## src/rtl/div_stall_unit_pkg.sv

```systemverilog
// Shared encodings for the iterative RV32M divider.
// Holds the funct3/funct7 codes and FSM state type.
package div_stall_unit_pkg;

  localparam logic [1:0] FUNCT3_DIV  = 2'b00;
  localparam logic [1:0] FUNCT3_DIVU = 2'b01;
  localparam logic [1:0] FUNCT3_REM  = 2'b10;
  localparam logic [1:0] FUNCT3_REMU = 2'b11;

  localparam logic [6:0] FUNCT7_MULDIV = 7'b0000001;

  typedef enum logic [1:0] {
    DIV_IDLE  = 2'd0,
    DIV_CALC  = 2'd1,
    DIV_FIXUP = 2'd2,
    DIV_DONE  = 2'd3
  } div_state_e;

  function automatic logic is_signed_op(
    input logic [1:0] f3
  );
    return (f3 == FUNCT3_DIV) || (f3 == FUNCT3_REM);
  endfunction

endpackage

```

## src/rtl/div_stall_unit_if.sv

```systemverilog
// EX-side handshake between pipeline and divider.
// master = pipeline/hazard side, slave = divider.
interface div_stall_unit_if #(
  parameter int XLEN = 32
);

  logic            start;
  logic [1:0]      funct3_lo;
  logic [XLEN-1:0] op_a;
  logic [XLEN-1:0] op_b;
  logic            flush;
  logic            ex_busy;
  logic            done;
  logic [XLEN-1:0] result;

  modport master (
    output start, funct3_lo, op_a, op_b, flush,
    input  ex_busy, done, result
  );

  modport slave (
    input  start, funct3_lo, op_a, op_b, flush,
    output ex_busy, done, result
  );

endinterface

```

## src/rtl/div_stall_unit_step.sv

```systemverilog
// One restoring-division iteration, purely combinational.
// Shifts {rem,quo} left and trial-subtracts the divisor.
module div_step #(
  parameter int XLEN = 32
) (
  input  logic [XLEN-1:0] rem_i,
  input  logic [XLEN-1:0] quo_i,
  input  logic [XLEN-1:0] divisor_i,
  output logic [XLEN-1:0] rem_o,
  output logic [XLEN-1:0] quo_o
);

  logic [XLEN:0] rem_sh;
  logic [XLEN:0] diff;

  always_comb begin
    rem_sh = {rem_i, quo_i[XLEN-1]};
    diff   = rem_sh - {1'b0, divisor_i};
    if (diff[XLEN]) begin
      rem_o = rem_sh[XLEN-1:0];
      quo_o = {quo_i[XLEN-2:0], 1'b0};
    end else begin
      rem_o = diff[XLEN-1:0];
      quo_o = {quo_i[XLEN-2:0], 1'b1};
    end
  end

endmodule

```

## src/rtl/div_stall_unit.sv

```systemverilog
// Iterative RV32M divider in EX; raises ex_busy while it runs.
// Flush aborts to IDLE; result only meaningful while done=1.
module div_stall_unit
  import div_stall_unit_pkg::*;
#(
  parameter int XLEN  = 32,
  parameter int CNT_W = $clog2(XLEN)
) (
  input  logic          clk,
  input  logic          rst_n,
  div_stall_unit_if.slave bus
);

  localparam logic [XLEN-1:0] SMIN = {1'b1, {(XLEN-1){1'b0}}};

  div_state_e       state_q, state_d;
  logic [CNT_W-1:0] cnt_q, cnt_d;
  logic [XLEN-1:0]  rem_q, rem_d;
  logic [XLEN-1:0]  quo_q, quo_d;
  logic [XLEN-1:0]  dvs_q, dvs_d;
  logic [XLEN-1:0]  res_q, res_d;
  logic             negq_q, negq_d;
  logic             negr_q, negr_d;
  logic [1:0]       f3_q, f3_d;

  logic [XLEN-1:0]  step_rem;
  logic [XLEN-1:0]  step_quo;
  logic [XLEN-1:0]  a_abs;
  logic [XLEN-1:0]  b_abs;
  logic [XLEN-1:0]  q_fix;
  logic [XLEN-1:0]  r_fix;
  logic             sgn;
  logic             a_neg;
  logic             b_neg;
  logic             b_zero;
  logic             ovf;

  div_step #(.XLEN(XLEN)) u_step (
    .rem_i     (rem_q),
    .quo_i     (quo_q),
    .divisor_i (dvs_q),
    .rem_o     (step_rem),
    .quo_o     (step_quo)
  );

  always_comb begin
    sgn    = is_signed_op(bus.funct3_lo);
    a_neg  = sgn & bus.op_a[XLEN-1];
    b_neg  = sgn & bus.op_b[XLEN-1];
    a_abs  = a_neg ? -bus.op_a : bus.op_a;
    b_abs  = b_neg ? -bus.op_b : bus.op_b;
    b_zero = (bus.op_b == '0);
    ovf    = sgn & (bus.op_a == SMIN) & (bus.op_b == '1);
    q_fix  = negq_q ? -quo_q : quo_q;
    r_fix  = negr_q ? -rem_q : rem_q;
  end

  always_comb begin
    state_d = state_q;
    cnt_d   = cnt_q;
    rem_d   = rem_q;
    quo_d   = quo_q;
    dvs_d   = dvs_q;
    res_d   = res_q;
    negq_d  = negq_q;
    negr_d  = negr_q;
    f3_d    = f3_q;
    unique case (state_q)
      DIV_IDLE: begin
        if (bus.start) begin
          unique case (1'b1)
            b_zero: begin
              res_d   = bus.funct3_lo[1] ? bus.op_a : '1;
              state_d = DIV_DONE;
            end
            ovf: begin
              res_d   = bus.funct3_lo[1] ? '0 : SMIN;
              state_d = DIV_DONE;
            end
            default: begin
              quo_d   = a_abs;
              dvs_d   = b_abs;
              rem_d   = '0;
              negq_d  = a_neg ^ b_neg;
              negr_d  = a_neg;
              f3_d    = bus.funct3_lo;
              cnt_d   = CNT_W'(XLEN-1);
              state_d = DIV_CALC;
            end
          endcase
        end
      end
      DIV_CALC: begin
        rem_d = step_rem;
        quo_d = step_quo;
        if (cnt_q == '0) begin
          state_d = DIV_FIXUP;
        end else begin
          cnt_d = cnt_q - 1'b1;
        end
      end
      DIV_FIXUP: begin
        res_d   = f3_q[1] ? r_fix : q_fix;
        state_d = DIV_DONE;
      end
      DIV_DONE: begin
        state_d = DIV_IDLE;
      end
      default: state_d = DIV_IDLE;
    endcase
    // a killed op never writes result and never reaches DONE
    if (bus.flush) begin
      state_d = DIV_IDLE;
      res_d   = res_q;
    end
  end

  always_ff @(posedge clk) begin
    if (!rst_n) begin
      state_q <= DIV_IDLE;
      cnt_q   <= '0;
      rem_q   <= '0;
      quo_q   <= '0;
      dvs_q   <= '0;
      res_q   <= '0;
      negq_q  <= 1'b0;
      negr_q  <= 1'b0;
      f3_q    <= '0;
    end else begin
      state_q <= state_d;
      cnt_q   <= cnt_d;
      rem_q   <= rem_d;
      quo_q   <= quo_d;
      dvs_q   <= dvs_d;
      res_q   <= res_d;
      negq_q  <= negq_d;
      negr_q  <= negr_d;
      f3_q    <= f3_d;
    end
  end

  assign bus.ex_busy = ((state_q == DIV_IDLE) & bus.start)
                     | (state_q == DIV_CALC)
                     | (state_q == DIV_FIXUP);
  assign bus.done    = (state_q == DIV_DONE);
  assign bus.result  = res_q;

endmodule

```

## src/flat_wrapper.sv

```systemverilog
// flat-port wrapper written by rule: the top's interface ports become plain ports
module div_stall_unit_flat import div_stall_unit_pkg::*;
#(
  parameter int XLEN  = 32,
  parameter int CNT_W = $clog2(XLEN)
)
  (clk, rst_n, bus_start, bus_funct3_lo, bus_op_a, bus_op_b, bus_flush, bus_ex_busy, bus_done, bus_result);
  div_stall_unit_if #(.XLEN(XLEN)) bus_i ();
  input  logic clk;
  input  logic rst_n;
  input wire logic [$bits(bus_i.start)-1:0] bus_start;
  input wire logic [$bits(bus_i.funct3_lo)-1:0] bus_funct3_lo;
  input wire logic [$bits(bus_i.op_a)-1:0] bus_op_a;
  input wire logic [$bits(bus_i.op_b)-1:0] bus_op_b;
  input wire logic [$bits(bus_i.flush)-1:0] bus_flush;
  output wire logic [$bits(bus_i.ex_busy)-1:0] bus_ex_busy;
  output wire logic [$bits(bus_i.done)-1:0] bus_done;
  output wire logic [$bits(bus_i.result)-1:0] bus_result;
  assign bus_i.start = bus_start;
  assign bus_i.funct3_lo = bus_funct3_lo;
  assign bus_i.op_a = bus_op_a;
  assign bus_i.op_b = bus_op_b;
  assign bus_i.flush = bus_flush;
  assign bus_ex_busy = bus_i.ex_busy;
  assign bus_done = bus_i.done;
  assign bus_result = bus_i.result;
  div_stall_unit #(.XLEN(XLEN), .CNT_W(CNT_W)) u_core (.clk(clk), .rst_n(rst_n), .bus(bus_i));
endmodule
```

## config.mk

```make
export PLATFORM = ihp-sg13g2
export DESIGN_NAME = div_stall_unit_flat
export DESIGN_NICKNAME = d
export VERILOG_FILES = /design/src/rtl/div_stall_unit_pkg.sv /design/src/rtl/div_stall_unit_if.sv /design/src/rtl/div_stall_unit_step.sv /design/src/rtl/div_stall_unit.sv /design/src/flat_wrapper.sv
export SDC_FILE = /design/constraint.sdc
export NUM_CORES = 1
export LEC_CHECK = 0
export ABC_AREA = 1
export BUFFER_PORTS_ARGS = -buffer_cell sg13g2_buf_2
export CORE_ASPECT_RATIO = 1.2
export CORE_MARGIN = 24
export CORE_UTILIZATION = 25
export DETAILED_ROUTE_END_ITERATION = 8
export GPL_TIMING_DRIVEN = 1
export MAX_ROUTING_LAYER = Metal4
export PLACE_DENSITY_LB_ADDON = 0.15
export SLEW_MARGIN = 15
export SYNTH_ARGS = -nofsm -noshare
export SYNTH_HDL_FRONTEND = slang
export SYNTH_SLANG_ARGS = --single-unit
```

## constraint.sdc

```tcl
create_clock -name clk -period 4.1 [get_ports clk]
set_input_delay 0.205 -clock clk [delete_from_list [all_inputs] [get_ports clk]]
set_output_delay 0.205 -clock clk [all_outputs]
set_load 0.02 [all_outputs]
```

======== After elaboration in Yosys (flattened, before gate mapping) ========
Cells that the tools add are included.
cells by class
  bitwise logic cells ..................... 11
  reductions and logical operators ........ 14
  add/sub/neg operators ................... 6
  equality and inequality tests ........... 11
  mux-type cells .......................... 26
operator list
  operator                count
  $mux W32                13
  $pmux W32 S2            4
  $neg A32 Y32            4
  $eq A32 B32 Y1 const B  2
  $sub A33 B32 Y33        1
  $logic_not A32 Y1       1
  $mux W5                 3
  $pmux W5 S2             1
  $pmux W2 S4             1
  $reduce_and A4 Y1       2
  $eq A2 B2 Y1 const B    3
  $mux W2                 3
  $ne A2 B2 Y1 const B    3
  $reduce_and A3 Y1       2
  $and A1 B1 Y1           5
  $logic_not A5 Y1        1
  $sub A5 B1 Y5 const B   1
  $logic_not A2 Y1        2
  $reduce_bool A2 Y1      2
  $reduce_or A2 Y1        2
  $ne A3 B1 Y1 const B    1
  $not A1 Y1              3
  $eq A2 B1 Y1 const B    1
  $ne A2 B1 Y1 const B    1
  5 further kinds         6
storage, ports and cells
  bits of input ports ..................... 70
  logic and storage cells ................. 77
  register bits ........................... 139

======== Logic depth before layout (Yosys ltp) ========
Gate-level depths: netlist (run 1).
  depth after elaboration ................. 8
  gate-level depth with buffers ........... 39

======== Modules after synthesis ========
A second synthesis (run 1) with hierarchy kept.
unflattened totals
  cells, all modules ...................... 1818
  area total of the unflattened synthesis .. 22273.8 sq um
modules (own cells, without submodules)
  module          times used  sequential area each (sq um)  cells an instance  area each (sq um)
  div_stall_unit  1           6760.5                        1435               18739.8
  div_step        1           0.0                           383                3534.0

======== Least setup slack after synthesis (run 1) ========
OpenSTA, ideal clock, no wires.
  path type ............................... in2reg
  start point ............................. in bus_op_a[2]
  end point ............................... reg u_core.res_q[0], in the netlist u_core.bus.result[0]
  required time ........................... 3.978 ns
  path slack .............................. 1.109 ns
  stages .................................. 37
  arrival time ............................ 2.869 ns
  setup time .............................. 0.122 ns
  cell sequence ........................... inv_4 > nand3_1 > nand2b_2 > nor2_2 > nand2_2 > nor2_2 > nand3_1 > nor2_2 > nand2_2 > nor2_2 > nand3_1 > nor2_2 > nand2_2 > nor2_2 > nand2_2 > nor3_2 > nand2_2 > nor2_2 > nand2_2 > nor2_2 > inv_2 > nor2_2 > inv_2 > nor2_2 > inv_2 > nor3_2 > nand3_1 > nor3_2 > nand4_1 > nand2_2 > inv_4 > nand2_2 > nand2_2 > inv_8 > buf_16 > o21ai_1 > a21oi_2
between the ends
  word-level cells in the longest chain between the ends .. 6
  elaborated cells between the ends (all ways) .. 8
  classes of those cells .................. eq/ne (2); mux (3); bitwise (2); reduce/logical (1)
ends and longest elaborated chain
  item                             RTL line               text
  from (decl)                      flat_wrapper.sv:13     input wire logic [$bits(bus_i.op_a)-1:0] bus_op_a;
  $eq A32 B32 Y1 (*)               div_stall_unit.sv:53   ovf = sgn & (bus.op_a == SMIN) & (bus.op_b == '1);
  $and A1 B1 Y1 (*) (2 in series)  div_stall_unit.sv:53
  $pmux W32 S2                     div_stall_unit.sv:71   unique case (1'b1)
  $mux W32                         div_stall_unit.sv:70   if (bus.start) begin
  $pmux W32 S2                     div_stall_unit.sv:68   unique case (state_q)
  to (signal assigned)             div_stall_unit.sv:135  res_q <= res_d;
  to (decl)                        div_stall_unit.sv:21   logic [XLEN-1:0] res_q, res_d;
Every way passes the cells marked *; elsewhere a longest branch is shown, timed or not. The select of a mux whose other input is x is not followed.
A chain may end at the register's enable or synchronous reset.

======== Worst setup path in the final report (run 1) ========
  start point ............................. in bus_op_a[0]
  end point ............................... reg u_core.quo_q[10]
between the ends
  word-level cells in the longest chain between the ends .. 6
  elaborated cells between the ends (all ways) .. 11
  classes of those cells .................. add/sub (1); eq/ne (2); mux (4); bitwise (2); reduce/logical (2)
ends and longest elaborated chain
  item                                                  RTL line               text
  branches (longest 6 deep; another with $neg A32 Y32)  --
  to (signal assigned)                                  div_stall_unit.sv:133  quo_q <= quo_d;
  to (decl)                                             div_stall_unit.sv:19   logic [XLEN-1:0] quo_q, quo_d;
Parallel ways; which one is timed is not known. The select of a mux whose other input is x is not followed.

==> out/summary.txt, run 1 <==
outcome - finished with violations
failing checks - max-fanout violations
pins over their fanout limit - 1
GR Overflow Total - 0
# Max-Cap Violations - 0
Pleak - 3540 nW
Crit path largest cell delay - 0.27 ns
Metal4 WL post-DR - 653 um
most common cell in the netlist - a21oi_1
sequential power share - 40.9%
top post-synthesis cells by count - 282 x a21oi_1, 188 x o21ai_1, 163 x nand2_1
H-tree levels - 5
Worst-Margin Slew - 0.527 ns
PD cells - 198 nW/um2
CP dominant cell by count - nor2_2
RSZ-0062 raised after global routing - no
reg-to-reg slack, setup - 0.55 ns
IO buf count - 103
vias per cell - 5.66
layout cell share with drive strength beyond 1 - 15.7%
minimum clock period - 3.61 ns
Core Region - 79,700 um2
Worst Setup Start Kind - input port
final wirelength - 51,200 um
TritonCTS clock tree - done
Worst Setup EP - u_core.quo_q[10]
power share of the clock group - 49.2%
clock buffer count from CTS - 49
ANT nets after route - 0
WL Metal3 - 25,000 um
Worst slew margin - 79.0%
Clock Latency Late Sink - 0.30 ns
Area growth syn-to-layout - 19.7%
DRC - 0
Post-layout nets - 1,992
Detailed Place HPWL - 42,600 um
combinational share of power - 10.0%
Buf+Inv Stages, Crit Path - 8
R2R cell count - 34
reg2reg end - u_core.bus.result[31]
vias post-DR - 10,923
first-pass GRT wire length - 77,200 um
setup repair bufs after CTS - 0
Sink Count - 138
final slew viol count - 0
dpl ws - 0.183 ns
GRT Resource Usage Total - 8.33%
vias in the first global route - 11,456
Initial DRC Count - 492
Rows - 81
Worst Path Required - 4.27 ns
ys flop type - dfrbpq_1
CP max-delay cell - nand4_1
Syn Area/Cell - 12.6 um2
Die Span X - 308 um
clk buf depth - 3
initial antenna violation count - 0
crit-path leading delay family - simple AND/OR/NAND/NOR gates
cell total after placement - 1,871
WS Path Type - in -> reg
critical path depth - 38
Synth area leader - dfrbpq_1
Final Hold Viols - 0
Critical Path AT - 3.78 ns
skew final - 0.00539 ns
min-delay worst type - in -> reg
P_sw - 0.979 mW
synth unique cells - 37
n_taps - 0
DR WL/cell - 26.5 um
Top-Level Pins - 104
highest clock rate - 277 MHz
Setup TNS - 0 ns
RR Startpoint - u_core.quo_q[0]
VDD IR max - 4700 uV
Synth area leaders - dfrbpq_1 33%, a21oi_1 13%, o21ai_1 8.4%
CP Max Fanout - 8
Synth Register Bits - 138
CP Capture Type - flip-flop
Syn Std Cell Area - 20,300 um2
internal power - 3.83 mW
RePlAce Congestion - 0.606
WHS - 0.130 ns
Die Area - 111,000 um2
die span in y - 360 um
non-filler instance count after layout - 1,930
switch share - 20.3%
fillers - 5,590
final setup vio count - 0
diode count - 0
Synth top area share - 33.3%
Cells after Synth - 1,607
worst setup path start - bus_op_a[0]
Initial Util - 25.5%
clock-pin slew on the worst setup and hold paths - 0.02 ns
CTS Root Cell - buf_16
Metal2 WL - 25,500 um
Pre-antenna DRT Iters - 4
PnR worst setup slack - 0.488 ns
sequential fraction of the synthesis area - 33.3%
largest net degree at the start of global routing - 17
Yosys warnings - 1
Tcrit/Tclk final - 88.1%
## cell usage in the layout, fill, tap and decap left out, types with 24 or more instances in the layout
| master | instances |
|---|---|
| a21oi_1 | 282 |
| buf_1 | 122 |
| buf_16 | 49 |
| buf_2 | 115 |
| dfrbpq_1 | 138 |
| inv_1 | 168 |
| nand2_1 | 163 |
| nand2b_1 | 24 |
| nand3_1 | 91 |
| nor2_1 | 130 |
| nor2_2 | 53 |
| nor3_2 | 30 |
| o21ai_1 | 188 |
| tiehi | 138 |
| xnor2_1 | 83 |
## power groups by stage
| stage | combinational [mW] | sequential (mW) | clock, mW |
|---|---|---|---|
| finish | 0.480 | 1.97 | 2.37 |
| global route | 0.547 | 1.97 | 2.47 |
| CTS | 0.485 | 1.97 | 2.40 |
| detailed placement | 0.482 | 1.98 | 0 |
| global placement | 0.482 | 1.98 | 0 |
| floorplan | 0.348 | 1.97 | 0 |
## registers in the layout (all words and copies together) (netlist names)
name	count
u_core.negq_q	1
u_core.bus.result	32
u_core.negr_q	1
u_core.rem_q	32
u_core.cnt_q	5
u_core.f3_q	1
u_core.state_q	2
u_core.quo_q	32
u_core.dvs_q	32
## cell type report
class / count / area, um2 / area share, %
Clock buffer: 49 / 2220 / 9.14
Clock inverter: 10 / 54.4 / 0.224
Inverter: 178 / 1050 / 4.33
Multi-Input combinational cell: 1180 / 11300 / 46.5
Sequential cell: 138 / 6760 / 27.8
Tie cell: 138 / 1000 / 4.12
Timing Repair Buffer: 237 / 1930 / 7.93
## worst min-delay path, cell delays in order
cell and delay [ns]:
buf_2 0.06, inv_2 0.04, a21oi_1 0.08
## per-layer routing
metal	vias up	share of wire, %	track usage [%]
Metal5	-	0	-
Metal4	0	1.3	0
Metal3	106	49	10.7
Metal2	4892	50	13.7
Metal1	5925	-	-
## cell families (layout without fill, tap and decap cells)
group / Yosys count / in the layout / synth area share (%)
AO/OA/AOI/OAI: 502 / 502 / 23.1
XOR/XNOR: 92 / 92 / 6.57
buffers and inverters: 288 / 474 / 11.1
flip-flops: 138 / 138 / 33.3
other: 1 / 138 / 0.0357
AND/OR/NAND/NOR: 586 / 586 / 25.9
## worst min path at each step
| stage | startpoint | depth (start not counted) | end |
|---|---|---|---|
| 2_1_floorplan | u_core.dvs_q[5] | 2 | u_core.dvs_q[5] |
| 3_3_place_gp | u_core.dvs_q[27] | 2 | u_core.dvs_q[27] |
| 3_5_place_dp | u_core.dvs_q[27] | 2 | u_core.dvs_q[27] |
| 4_1_cts | bus_op_b[0] | 3 | u_core.dvs_q[0] |
| 5_1_grt | rst_n | 3 | u_core.quo_q[28] |
| 6_report | bus_op_b[0] | 3 | u_core.dvs_q[0] |
## stage by stage
stage / total power, mW / utilization (%) / instance area, um2
2_1_floorplan: 2.31 / - / 21300
3_3_place_gp: 2.46 / 27.7 / 22000
3_5_place_dp: 2.46 / 27.7 / 22000
4_1_cts: 4.85 / 30.5 / 24300
5_1_grt: 4.99 / 30.5 / 24300
6_report: 4.81 / 30.5 / 24300
## repair_timing
item	4_1_cts	5_1_grt
setup endpoints to repair	0	1
hold buffers	0	0
gates resized for setup	0	1
endpoints found under the hold margin	0	0
(Power assumes the default switching activity.)
==> inputs of run 2 (changes only) <==
Settings changed: BUFFER_PORTS_ARGS -buffer_cell sg13g2_buf_2 to -buffer_cell sg13g2_buf_4.
==> run 2 against run 1 <==
Compared with the run above: the run still ends with max-fanout violations unresolved; design area is 2.3% higher; first-iteration DRC count is 14% lower; critical path depth is 2 lower; sequential power hardly changed; global-route usage is 0.092 points lower; combinational power is 4% higher; sequential share of layout area is 0.62 points lower; clock power hardly changed; die area stayed put; sequential cell count stayed put; non-clock buffer count is 5 lower; worst setup slack worse by 0.069 ns; critical path type unchanged.
==> out/summary.txt, run 2 (same netlist as run 1, synthesis figures left out) <==
outcome - finished with violations
failing checks - max-fanout violations
final wirelength - 50,600 um (-1.0%)
Core Region - 79,700 um2 (unchanged)
CTS Root Cell - buf_16
RePlAce Congestion - 0.606 (+0.13%)
CP dominant cell by count - nor2_2
DRC - 0 (unchanged)
clk buf depth - 3 (unchanged)
first-pass GRT wire length - 76,100 um (-1.4%)
post-CTS sizing - 0 (unchanged)
Crit path largest cell delay - 0.29 ns (+0.02 ns)
Worst slew margin - 74.7% (-4.2 points)
Post-layout nets - 1,987 (-0.25%)
Metal2 Use GR - 13.2% (-0.52 points)
R2R cell count - 39 (+15%)
CP Max Fanout - 8 (unchanged)
CP max-delay cell - nand4_1
VDD IR max - 3160 uV (-33%)
PD cells - 194 nW/um2 (-1.9%)
TritonCTS clock tree - done
DP Area - 22,600 um2 (+2.5%)
Worst-Margin Slew - 0.633 ns (+0.106 ns)
die span in y - 360 um (unchanged)
Design Area, Final - 24,900 um2 (+2.3%)
Initial DRC Count - 425 (-14%)
RR Startpoint - u_core.rem_q[0]
# Max-Cap Violations - 0 (unchanged)
Worst Path Required - 4.28 ns (about the same)
Top-Level Pins - 104 (unchanged)
commonest cells after routing, fill and taps aside - 282 x a21oi_1, 188 x o21ai_1, 168 x inv_1
ANT nets after route - 0 (unchanged)
layout cell share with drive strength beyond 1 - 15.5% (-0.17 points)
Initial Util - 25.5% (unchanged)
minimum clock period - 3.68 ns (+0.0694 ns)
diode count - 0 (unchanged)
GR Overflow Total - 0 (unchanged)
CTS Hold Bufs - 0 (unchanged)
WHS Path Cells - 3 (unchanged)
reg2reg end - u_core.rem_q[4]
pins over their fanout limit - 1 (unchanged)
Rows - 81 (unchanged)
Metal3 GRT Util - 10.7% (+0.015 points)
Hold Startpoint - rst_n
WS Path Type - in -> reg
n_taps - 0 (unchanged)
Clock Latency Late Sink - 0.30 ns (about the same)
Area growth syn-to-layout - 22.4%
largest net degree at the start of global routing - 17 (unchanged)
vias per cell - 5.64 (-0.35%)
WHS Endpoint - u_core.bus.result[22]
Die Area - 111,000 um2 (unchanged)
Pleak - 3540 nW (-0.11%)
final slew viol count - 0 (unchanged)
Tcrit/Tclk final - 89.8% (+1.7 points)
fillers - 5,461 (-2.3%)
reg-to-reg slack, setup - 0.59 ns (+0.04 ns)
min-delay worst type - in -> reg
global route hottest layer - Metal2
H-tree levels - 5 (unchanged)
vias in the first global route - 11,267 (-1.6%)
DR WL/cell - 26.3 um (-0.77%)
Die Span X - 308 um (unchanged)
Setup TNS - 0 ns (unchanged)
skew final - 0.0131 ns (+0.00768 ns)
clock buffer count from CTS - 49 (unchanged)
Critical Path AT - 3.86 ns (+0.08 ns)
Worst Setup Start Kind - input port
IO buf count - 103 (unchanged)
Register Area - 6760 um2 (unchanged)
RSZ-0062 raised after global routing - no
highest clock rate - 272 MHz (-1.9%)
Pre-antenna DRT Iters - 6 (+2)
Sink Count - 138 (unchanged)
most common cell after layout, fill and taps aside - a21oi_1
setup repair bufs after CTS - 0 (unchanged)
footprint of the multi-input gates - 11,300 um2 (unchanged)
CP Capture Type - flip-flop
initial antenna violation count - 0 (unchanged)
grt Metal4 use - 0.200% (+0.20 points)
Final Hold Viols - 0 (unchanged)
vias post-DR - 10,857 (-0.60%)
clock-pin slew on the worst setup and hold paths - 0.02 ns (about the same)
GRT Resource Usage Total - 8.24% (-0.092 points)
final setup vio count - 0 (unchanged)
Detailed Place HPWL - 42,100 um (-1.1%)
==> run 2: cell type report <==
type | count | share of cell area, %
tie cells | 138 | 4.03
clock buffers | 49 | 8.94
repair buffers | 232 | 9.97
inverters | 178 | 4.23
multi-input cells | 1180 | 45.4
clock inverters | 10 | 0.219
flip-flops and latches | 138 | 27.2
==> run 2: metrics by stage <==
step                setup slack [ns]  power, mW  util, %  hold slack, ns  cells
floorplan                       1.11       2.31        -           0.279   1744
global placement               0.250       2.48     28.4           0.296   1866
detailed placement             0.127       2.48     28.4           0.300   1866
CTS                            0.472       4.86     31.2          0.0368   1925
global route                  0.0605       5.00     31.2          0.0226   1925
finish                         0.418       4.83     31.2          0.0876   1925
==> run 2: critical path, delay by kind of cell <==
kind	cells	cell delay, ns
AOI/OAI and AO/OA	2	0.17
and+or+nand+nor	27	2.94
buffers and inverters	7	0.56
==> run 2: where the power goes <==
group          internal [mW]  total, mW  switching [mW]
Combinational          0.190      0.499           0.308
Sequential              1.92       1.97          0.0454
Clock                   1.74       2.36           0.625
==> run 2: how the worst max path moves through the flow <==
stage / depth (start not counted) / end / start / slack (ns)
global route: 37 / u_core.rem_q[25] / u_core.rem_q[0] / 0.06
CTS: 36 / u_core.bus.result[16] / bus_op_a[0] / 0.47
detailed placement: 36 / u_core.bus.result[16] / bus_op_a[0] / 0.13
global placement: 36 / u_core.bus.result[16] / bus_op_a[0] / 0.25
floorplan: 37 / u_core.bus.result[0] / bus_op_a[2] / 1.11
finish: 36 / u_core.bus.result[16] / bus_op_a[0] / 0.42
==> run 2: metal layers <==
layer,vias up,wire length [um],share of wire (%)
Metal1,5927,-,-
Metal4,0,718,1.4
Metal5,-,0,0
Metal2,4839,25100,50
Metal3,91,24800,49
==> inputs of run 3 (changes only) <==
Settings changed: ABC_AREA 1 to default, CORE_UTILIZATION 25 to 57, SLEW_MARGIN 15 to 20.
==> run 3 against run 2 <==
Compared with the run above: the run still ends with max-fanout violations unresolved; total power is 15% lower; global-route usage increased by 6.4 points; maximum frequency grew 17%; non-clock buffer count down 13; worst setup slack better by 0.54 ns; critical path depth down 22; clock power down 29%; combinational power down 6.0%; final cell count decreased by 1.6%; first-iteration DRC count increased by 73%; clock-buffer cell count is the same.
==> out/summary.txt, run 3 <==
Syn Area/Cell - 12.7 um2 (+0.75%)
Die Span X - 222 um (-28%)
GR Overflow Total - 0 (unchanged)
clock buffer count from CTS - 49 (unchanged)
ANT nets after route - 0 (unchanged)
Worst slew margin - 72.9% (-1.9 points)
Synth area leader - dfrbpq_1
CTS Root Cell - buf_8
largest net degree at the start of global routing - 17 (unchanged)
diode count - 0 (unchanged)
setup repair bufs after CTS - 0 (unchanged)
fillers - 1,851 (-66%)
Critical Path AT - 3.38 ns (-0.48 ns)
Synth area leaders - dfrbpq_1 33%, xnor2_1 8.3%, nor2_1 7.6%
pins over their fanout limit - 1 (unchanged)
Design Area, Final - 24,400 um2 (-1.9%)
# Max-Cap Violations - 0 (unchanged)
Area growth syn-to-layout - 18.3%
Pre-antenna DRT Iters - 7 (+1)
GRT Resource Usage Total - 14.7% (+6.4 points)
worst setup path start - u_core.quo_q[31]
Post-layout nets - 1,957 (-1.5%)
reg-to-reg slack, setup - 0.96 ns (+0.37 ns)
R2R cell count - 14 (-64%)
DP Area - 22,800 um2 (+1.1%)
Rows - 54 (-33%)
synth unique cells - 36 (-2.7%)
most common cell in the netlist - nor2_1
Sink Count - 138 (unchanged)
Core Region - 35,400 um2 (-56%)
highest clock rate - 318 MHz (+17%)
Post-Route Utilization - 69.0% (+38 points)
CP max-delay cell - nor4_1
TritonCTS clock tree - done
outcome - finished with violations
Worst Path Required - 4.34 ns (+0.06 ns)
RSZ-0062 raised after global routing - no
failing checks - max-fanout violations
CTS Hold Bufs - 0 (unchanged)
Syn Std Cell Area - 20,600 um2 (+1.6%)
final slew viol count - 0 (unchanged)
CP dominant cell by count - a221oi_1
layout cell share with drive strength beyond 1 - 8.76% (-6.8 points)
first-pass GRT wire length - 71,500 um (-6.1%)
commonest cells after routing, fill and taps aside - 215 x nor2_1, 199 x nand2_1, 164 x a21oi_1
sequential fraction of the synthesis area - 32.8% (-0.51 points)
reg2reg end - u_core.rem_q[18]
Pleak - 812 nW (-77%)
Top-Level Pins - 104 (unchanged)
Hold Startpoint - bus_funct3_lo[1]
RR Startpoint - u_core.quo_q[31]
combinational share of power - 11.5% (+1.2 points)
DR WL/cell - 23.9 um (-9.0%)
crit path cell chain - nor2b_1, a221oi_1, o21ai_1, a21o_1, a221oi_1, or3_1, a221oi_1, a221oi_1, nor4_1, buf_1, buf_1, or3_1, mux2_1, nand4_1
Synth Register Bits - 138 (unchanged)
crit-path leading delay family - simple AND/OR/NAND/NOR gates
DRC - 0 (unchanged)
Clock Latency Late Sink - 0.37 ns (+0.07 ns)
CP Capture Type - flip-flop
RePlAce Congestion - 0.628 (+3.5%)
IO buf count - 103 (unchanged)
Worst Setup EP - u_core.rem_q[18]
Initial Util - 58.3% (+33 points)
WS Path Type - reg -> reg
Total Power - 4.09 mW (-15%)
final wirelength - 45,400 um (-10%)
VDD IR max - 3810 uV (+20%)
Worst-Margin Slew - 0.681 ns (+0.0474 ns)
Worst Setup Start Kind - flip-flop
sequential power share - 47.6% (+6.9 points)
Tcrit/Tclk final - 76.7% (-13 points)
clock-pin slew on the worst setup and hold paths - 0.03 ns (about the same)
Yosys warnings - 1 (unchanged)
final setup vio count - 0 (unchanged)
most common cell after layout, fill and taps aside - nor2_1
Detailed Place HPWL - 36,700 um (-13%)
Final Hold Viols - 0 (unchanged)
PD cells - 168 nW/um2 (-14%)
Cells after Synth - 1,620 (+0.81%)
vias per cell - 5.98 (+6.1%)
H-tree levels - 5 (unchanged)
WHS Path Cells - 3 (unchanged)
vias post-DR - 11,341 (+4.5%)
internal power - 3.26 mW (-15%)
Setup TNS - 0 ns (unchanged)
critical path depth - 14 (-61%)
WHS - 0.0466 ns (-0.0410 ns)
top post-synthesis cells by count - 215 x nor2_1, 199 x nand2_1, 164 x a21oi_1
die span in y - 256 um (-29%)
Buf+Inv Stages, Crit Path - 2 (-5)
CP Max Fanout - 7 (-1)
vias in the first global route - 11,099 (-1.5%)
clk buf depth - 3 (unchanged)
initial antenna violation count - 0 (unchanged)
skew final - 0.0117 ns (-0.00141 ns)
power share of the clock group - 41.0% (-8.0 points)
Synth top area share - 32.8% (-0.51 points)
P_sw - 0.837 mW (-14%)
post-CTS sizing - 0 (unchanged)
ys flop type - dfrbpq_1
switch share - 20.5% (+0.19 points)
Die Area - 56,800 um2 (-49%)
Initial DRC Count - 734 (+73%)
n_taps - 0 (unchanged)
Crit path largest cell delay - 0.59 ns (+0.30 ns)
minimum clock period - 3.14 ns (-0.538 ns)
min-delay worst type - in -> reg
## run 3: cell count changes after synthesis, sizes merged, moves of 19 or more
| cell | change |
|---|---|
| a21oi | -128 |
| inv | -110 |
| nand3 | -69 |
| xor2 | +44 |
| xnor2 | +35 |
| nor2 | +33 |
| buf | +30 |
| o21ai | -29 |
| nor2b | +28 |
| nor3 | +26 |
| nor4 | +24 |
| nand2b | +19 |
## run 3: metal layers
layer,track usage (%),wire length [um],part of all wire [%],up-vias
Metal1,-,-,-,5943
Metal2,28.1,24700,55,5051
Metal3,15.4,18500,41,347
Metal4,0.308,2170,4.8,0
Metal5,-,0,0,-
## run 3: cell families after synthesis
| family | count (synthesis) | synth area share (%) |
|---|---|---|
| xor gates and xnor gates | 171 | 12.0 |
| DFF | 138 | 32.8 |
| and+or+nand+nor | 717 | 29.5 |
| muxes | 8 | 0.703 |
| other | 1 | 0.0352 |
| AOI/OAI and AO/OA | 377 | 17.7 |
| buffers and inverters | 208 | 7.25 |
## run 3: layout make-up
class | count | area (um2) | area share [%]
Multi-Input combinational cell | 1273 | 12400 | 50.7
Inverter | 68 | 370 | 1.52
Sequential cell | 138 | 6760 | 27.7
Timing Repair Buffer | 219 | 2340 | 9.59
Clock inverter | 10 | 54.4 | 0.223
Tie cell | 138 | 1000 | 4.10
Clock buffer | 49 | 1500 | 6.16
## run 3: worst min-delay path by stage
stage	to	slack (ns)
after detailed placement	u_core.rem_q[27]	0.29
after floorplan	u_core.quo_q[13]	0.27
after global routing	u_core.f3_q[1]	0.03
after CTS	u_core.f3_q[1]	0.01
after global placement	u_core.rem_q[27]	0.27
final	u_core.f3_q[1]	0.05
## run 3: stage by stage
| stage | setup WS [ns] | std cells |
|---|---|---|
| 4_1_cts | 0.979 | 1895 |
| 3_3_place_gp | 0.960 | 1836 |
| 3_5_place_dp | 0.810 | 1836 |
| 6_report | 0.956 | 1895 |
| 5_1_grt | 0.734 | 1895 |
| 2_1_floorplan | 1.68 | 1757 |
## run 3: worst min-delay path: stages
cell and delay (ns):
buf_4 0.08, nand2_1 0.04, a21oi_1 0.05
## run 3: power groups by stage
stage / Clock, mW / Combinational [mW] / Sequential (mW)
after global placement: 0 / 0.450 / 1.96
after floorplan: 0 / 0.332 / 1.94
final: 1.68 / 0.469 / 1.95
after detailed placement: 0 / 0.459 / 1.96
after global routing: 1.76 / 0.518 / 1.95
after CTS: 1.69 / 0.462 / 1.95
